[src/rtl/regfile_mp.sv]
// Multi-port integer register file: NUM_RD combinational reads, core (A) and accelerator (B) write
// ports with optional same-cycle bypass, collision/drop pulses and a sequenced clear engine.
module regfile_mp #(
   parameter int XLEN    = 32,
   parameter int DEPTH   = 32,
   parameter int NUM_RD  = 2,
   parameter int BYPASS  = 1,
   parameter int SP_IDX  = 2,
   parameter int SP_INIT = 1020,
   localparam int AW     = $clog2(DEPTH)
) (
   input  logic                   clk,
   input  logic                   Rst,
   input  logic [NUM_RD*AW-1:0]   rd_addr,
   output logic [NUM_RD*XLEN-1:0] rd_data,
   input  logic                   wa_en,
   input  logic [AW-1:0]          wa_addr,
   input  logic [XLEN-1:0]        wa_data,
   input  logic                   hold,
   input  logic                   wb_en,
   input  logic [AW-1:0]          wb_addr,
   input  logic [XLEN-1:0]        wb_data,
   input  logic                   clr_req,
   output logic                   busy,
   output logic                   collision,
   output logic                   drop
);

   localparam logic [XLEN-1:0] SP_VAL = XLEN'(SP_INIT);

   typedef enum logic {IDLE, CLEAR} state_t;

   state_t          state;
   logic [AW-1:0]   idx;
   logic [XLEN-1:0] regs [DEPTH];

   logic req_a, req_b, we_a, we_b;

   // Index 0 is never a write target, so requests to it are neither effective nor dropped.
   assign req_a = wa_en & ~hold & (wa_addr != '0);
   assign req_b = wb_en & (wb_addr != '0);
   assign we_a  = req_a & ~busy;
   assign we_b  = req_b & ~busy;

   always_ff @(posedge clk) begin
      if (Rst) begin
         for (int i = 0; i < DEPTH; i++)
            regs[i] <= (i == SP_IDX) ? SP_VAL : '0;
         state     <= IDLE;
         idx       <= '0;
         busy      <= 1'b0;
         collision <= 1'b0;
         drop      <= 1'b0;
      end else begin
         collision <= we_a & we_b & (wa_addr == wb_addr);
         drop      <= busy & (req_a | req_b);
         if (we_a) regs[wa_addr] <= wa_data;
         // Later assignment wins, so B takes precedence on a shared index.
         if (we_b) regs[wb_addr] <= wb_data;
         case (state)
            IDLE: begin
               if (clr_req) begin
                  state <= CLEAR;
                  idx   <= AW'(1);
                  busy  <= 1'b1;
               end
            end
            CLEAR: begin
               regs[idx] <= (idx == AW'(SP_IDX)) ? SP_VAL : '0;
               if (idx == AW'(DEPTH - 1)) begin
                  state <= IDLE;
                  idx   <= '0;
                  busy  <= 1'b0;
               end else begin
                  idx <= idx + AW'(1);
               end
            end
            default: state <= IDLE;
         endcase
      end
   end

   for (genvar k = 0; k < NUM_RD; k++) begin : g_rd
      logic [AW-1:0]   a;
      logic [XLEN-1:0] d;
      assign a = rd_addr[k*AW +: AW];
      always_comb begin
         d = regs[a];
         if (BYPASS != 0) begin
            if (we_b && (a == wb_addr))
               d = wb_data;
            else if (we_a && (a == wa_addr))
               d = wa_data;
         end
         if (a == '0) d = '0;
      end
      assign rd_data[k*XLEN +: XLEN] = d;
   end

endmodule

[config.mk]
export PLATFORM = asap7
export DESIGN_NAME = regfile_mp
export DESIGN_NICKNAME = d
export VERILOG_FILES = /design/src/rtl/regfile_mp.sv
export SDC_FILE = /design/constraint.sdc
export NUM_CORES = 2
export LEC_CHECK = 0
export BUFFER_PORTS_ARGS = -buffer_cell BUFx2_ASAP7_75t_R
export CAP_MARGIN = 20
export CORE_MARGIN = 1
export CORE_UTILIZATION = 30
export CORNER = TC
export DETAILED_ROUTE_END_ITERATION = 16
export SYNTH_ARGS = -nofsm -noshare
export SYNTH_HDL_FRONTEND = slang
export SYNTH_SLANG_ARGS = --single-unit
[constraint.sdc]
# times in ps, capacitances in fF
create_clock -name clk -period 300 [get_ports clk]
set_clock_uncertainty 10 [all_clocks]
set_input_delay 15 -clock clk [delete_from_list [all_inputs] [get_ports clk]]
set_output_delay 15 -clock clk [all_outputs]
set_load 5 [all_outputs]
==> summary.md <==
| Metric | Value |
|---|---|
| Syn_nets | about 9000 |
| Crit end category | output pin |
| Max clock buf depth | 3 |
| Fin. max-slew vios | 0 |
| Sw frac | 28.51% |
| Most frequent cells in the layout | BUFx3 (1212), DFFHQNx1 (1001), OA211x2 (867) |
| RD Place Congestion | 0.6608 |
| Post-Syn Area | between 0.001 and 0.0015 mm^2 |
| Comb power frac | 21.6% |
| Worst-Skew Late Latency | about 110 ps |
| Pint | 7.132 mW |
| TritonCTS Buffers | 57 |
| Synth cell types | 45 |
| Via count | 103300 |
| CTS root buf | BUFx16f |
| PwrDens | between 8000 and 9000 mW/mm^2 |
| Iter 0 DRT Violations | roughly 3000 |
| Die X | about 61 um |
| Post-synthesis adder-cell area fraction | 0% |
| Endpoints failing setup | ~1100 |
| Die Y | a little over 60 um |
| Design Power | roughly 10 mW |
| Unrepaired setup endpoints after global routing | yes |
| Post-Place Cells | between 10000 and 15000 |
| Worst-path clk slew | 23 ps |
| Die Area | roughly 0.0037 mm^2 |
| R2R cell count | 11 |
| Syn avg cell area | about 0.12 um^2 |
| Place WS | -119.1 ps |
| Run status | finished, violations left |
| Share of layout cells above drive strength 1 | between 40% and 50% |
| Synth-to-Final Area Change | 18.86% |
| Post-synth ARST share | 0% |
| Sequential fraction of the synthesis area | approximately 28% |
| Antenna cells | 0 |
| Final WL | ~46000 um |
| First-pass GRT wire length | 61030 um |
| Failing checks | setup timing |
| Row Count | about 220 |
| Clock network power share | about 38% |
| XOR/XNOR Fraction of Synth Area | less than 1% |
| Nets | roughly 10000 |
| Post-synthesis register bit count | 1001 |
| CTS tree | done |
| Crit start category | flop |
| Area share of and/or/nand/nor cells after synthesis | a little under a quarter |
| H-Tree Depth | 2 |
| TritonRoute pass-1 iters | 9 |
| Total GRT Usage | approximately 14% |
| Hold path depth | 5 |
| Largest net degree at the start of global routing | 58 |
| Kind of critical path | reg2out |
| # IOs | between 150 and 200 |
| Final hold violation count | 0 |
| Hold crit path type | in2reg |
| P_leak | 1353 nW |
| Grt total ovfl | 0 |
| CORE AREA | 0.003417 mm^2 |
| CP arrival | between 400 and 500 ps |
| Max-cap violations | 0 |
| Clock sinks | around 1000 |
| Routed len/inst | 4.301 um |
| Non-filler cells in the finished layout | between 10000 and 15000 |
| Critical Path RT | between 200 and 300 ps |
| Largest family of logic cells by synthesized area | compound AO/OA/AOI/OAI gates |
| Setup ws final | -167.3 ps |
| Worst IR Drop VDD | a little over 7 mV |
| Port bufs | approximately 160 |
| Rel. slew slack | approximately 37% |
| DR DRC count | 0 |
| DPL Wire Length | 31540 um |
| Number of global-route vias before repair | approximately 86000 |
| Max Fclk | approximately 2100 MHz |
| Reg power frac | 40.5% |
| Worst hold slack | ~15 ps |
| Post-Synthesis Cells | 8917 |
| Dpl cell area | 0.001150 mm^2 |
| Sw power | about 2.8 mW |
| Mean number of vias per cell | between 9 and 10 |
| Commonest non-fill, non-tap cell in the layout | BUFx3 |
| Compound-gate portion of the synthesized area | about 37% |
| Post-route cell area | approximately 0.0012 mm^2 |
| Final ANT Viol Nets | 0 |
| Tmin final | around 470 ps |
| Yosys warns | 1 |
| Crit share post-route | 155.8% |
| Starting Density | 30.22% |
| Critical-path maximum fanout | 4 |
| Least-Margin Pin Slew | 200.8 ps |
| Most used DFF post-synth | DFFHQNx1 |
-- synthesized netlist by cell type (all sizes together) (42+ instances only) --
| library cell | instances | share of area (%) |
|---|---|---|
| OA21 | 507 | 5.0 |
| NOR2 | 563 | 4.9 |
| AND4 | 93 | 0.92 |
| AO222 | 97 | 1.6 |
| AO32 | 481 | 5.4 |
| OA211 | 867 | 9.8 |
| AND3 | 487 | 4.1 |
| OAI22 | 42 | 0.59 |
| AO21 | 706 | 6.0 |
| BUF | 1097 | 8.1 |
| NAND2 | 875 | 7.4 |
| AO22 | 385 | 5.0 |
| OR3 | 291 | 2.5 |
| AND2 | 243 | 2.1 |
| INV | 804 | 3.4 |
| AO221 | 139 | 2.0 |
| OR4 | 92 | 0.91 |
| DFFHQN | 1001 | 28 |
-- sequential cells by signal, indices dropped and copies added, names as in the netlist --
name       count
drop           1
state          1
busy           1
collision      1
regs         992
idx            5
-- logic make-up after synthesis --
family | count (synthesis)
buf+inv | 1901
compound gates | 3314
simple gates | 2675
xor+xnor | 26
flops | 1001
-- what timing repair did --
| item | 4_1_cts | 5_1_grt |
|---|---|---|
| setup buffers | 80 | 23 |
| hold buffers | 219 | 0 |
| gates cloned | 38 | 9 |
| resized for setup | 360 | 131 |
| endpoints found under the setup margin | 1057 | 1057 |
| endpoints found under the hold margin | 905 | 0 |
| pin swaps | 148 | 94 |
-- power groups by stage --
stage,Sequential (mW),Combinational [mW],Clock (mW)
2_1_floorplan,4.18,1.31,0
3_3_place_gp,4.18,1.91,0
3_5_place_dp,4.18,1.91,0
4_1_cts,4.05,2.08,3.75
5_1_grt,4.03,2.18,3.86
6_report,4.04,2.15,3.79
-- layer usage --
metal | routed length [um] | GRT usage (%) | part of all wire (%)
M7 | 95 | 0.2400 | 0.21
M2 | 12870 | 27.49 | 28
M3 | 22090 | 29.16 | 48
M5 | 3211 | 5.925 | 7.0
M4 | 7630 | 5.997 | 17
M6 | 66 | 0.03483 | 0.14
-- worst paths after layout --
| path | slack, ps | end | startpoint |
|---|---|---|---|
| setup / recovery | -167 | rd_data[20] | busy |
| hold / removal | 15 | regs[6][17] | wa_data[17] |
| setup reg to reg | -120 | regs[26][18] | busy |
| hold reg to reg | 43 | regs[1][3] | regs[1][3] |
-- area by class of cell --
| class | instances | area, um^2 |
|---|---|---|
| clock buffers | 87 | 29.51 |
| flip-flops and latches | 1001 | 291.9 |
| clock inverters | 17 | 1.545 |
| multi-input cells | 6020 | 629.1 |
| well taps | 650 | 18.95 |
| inverters | 804 | 35.55 |
| fillers | 15620 | 2190 |
| repair buffers | 2105 | 220.6 |
-- through the flow --
step                setup TNS, ps  utilization (%)
finish                    -104497            35.91
global route              -104020            35.91
CTS                        -73970            35.69
detailed placement         -49472            33.66
global placement           -49966            33.66
floorplan                   -1844                -
-- critical path: stages, from the launching register on --
cell	delay, ps
DFFHQNx1	60
BUFx3	25
BUFx6f	17
BUFx6f	15
AND4x1	35
AOI211x1	17
BUFx6f	28
BUFx12f	28
BUFx12f	18
OA21x2	19
AO221x1	35
BUFx3	27
(Power assumes the default switching activity.)
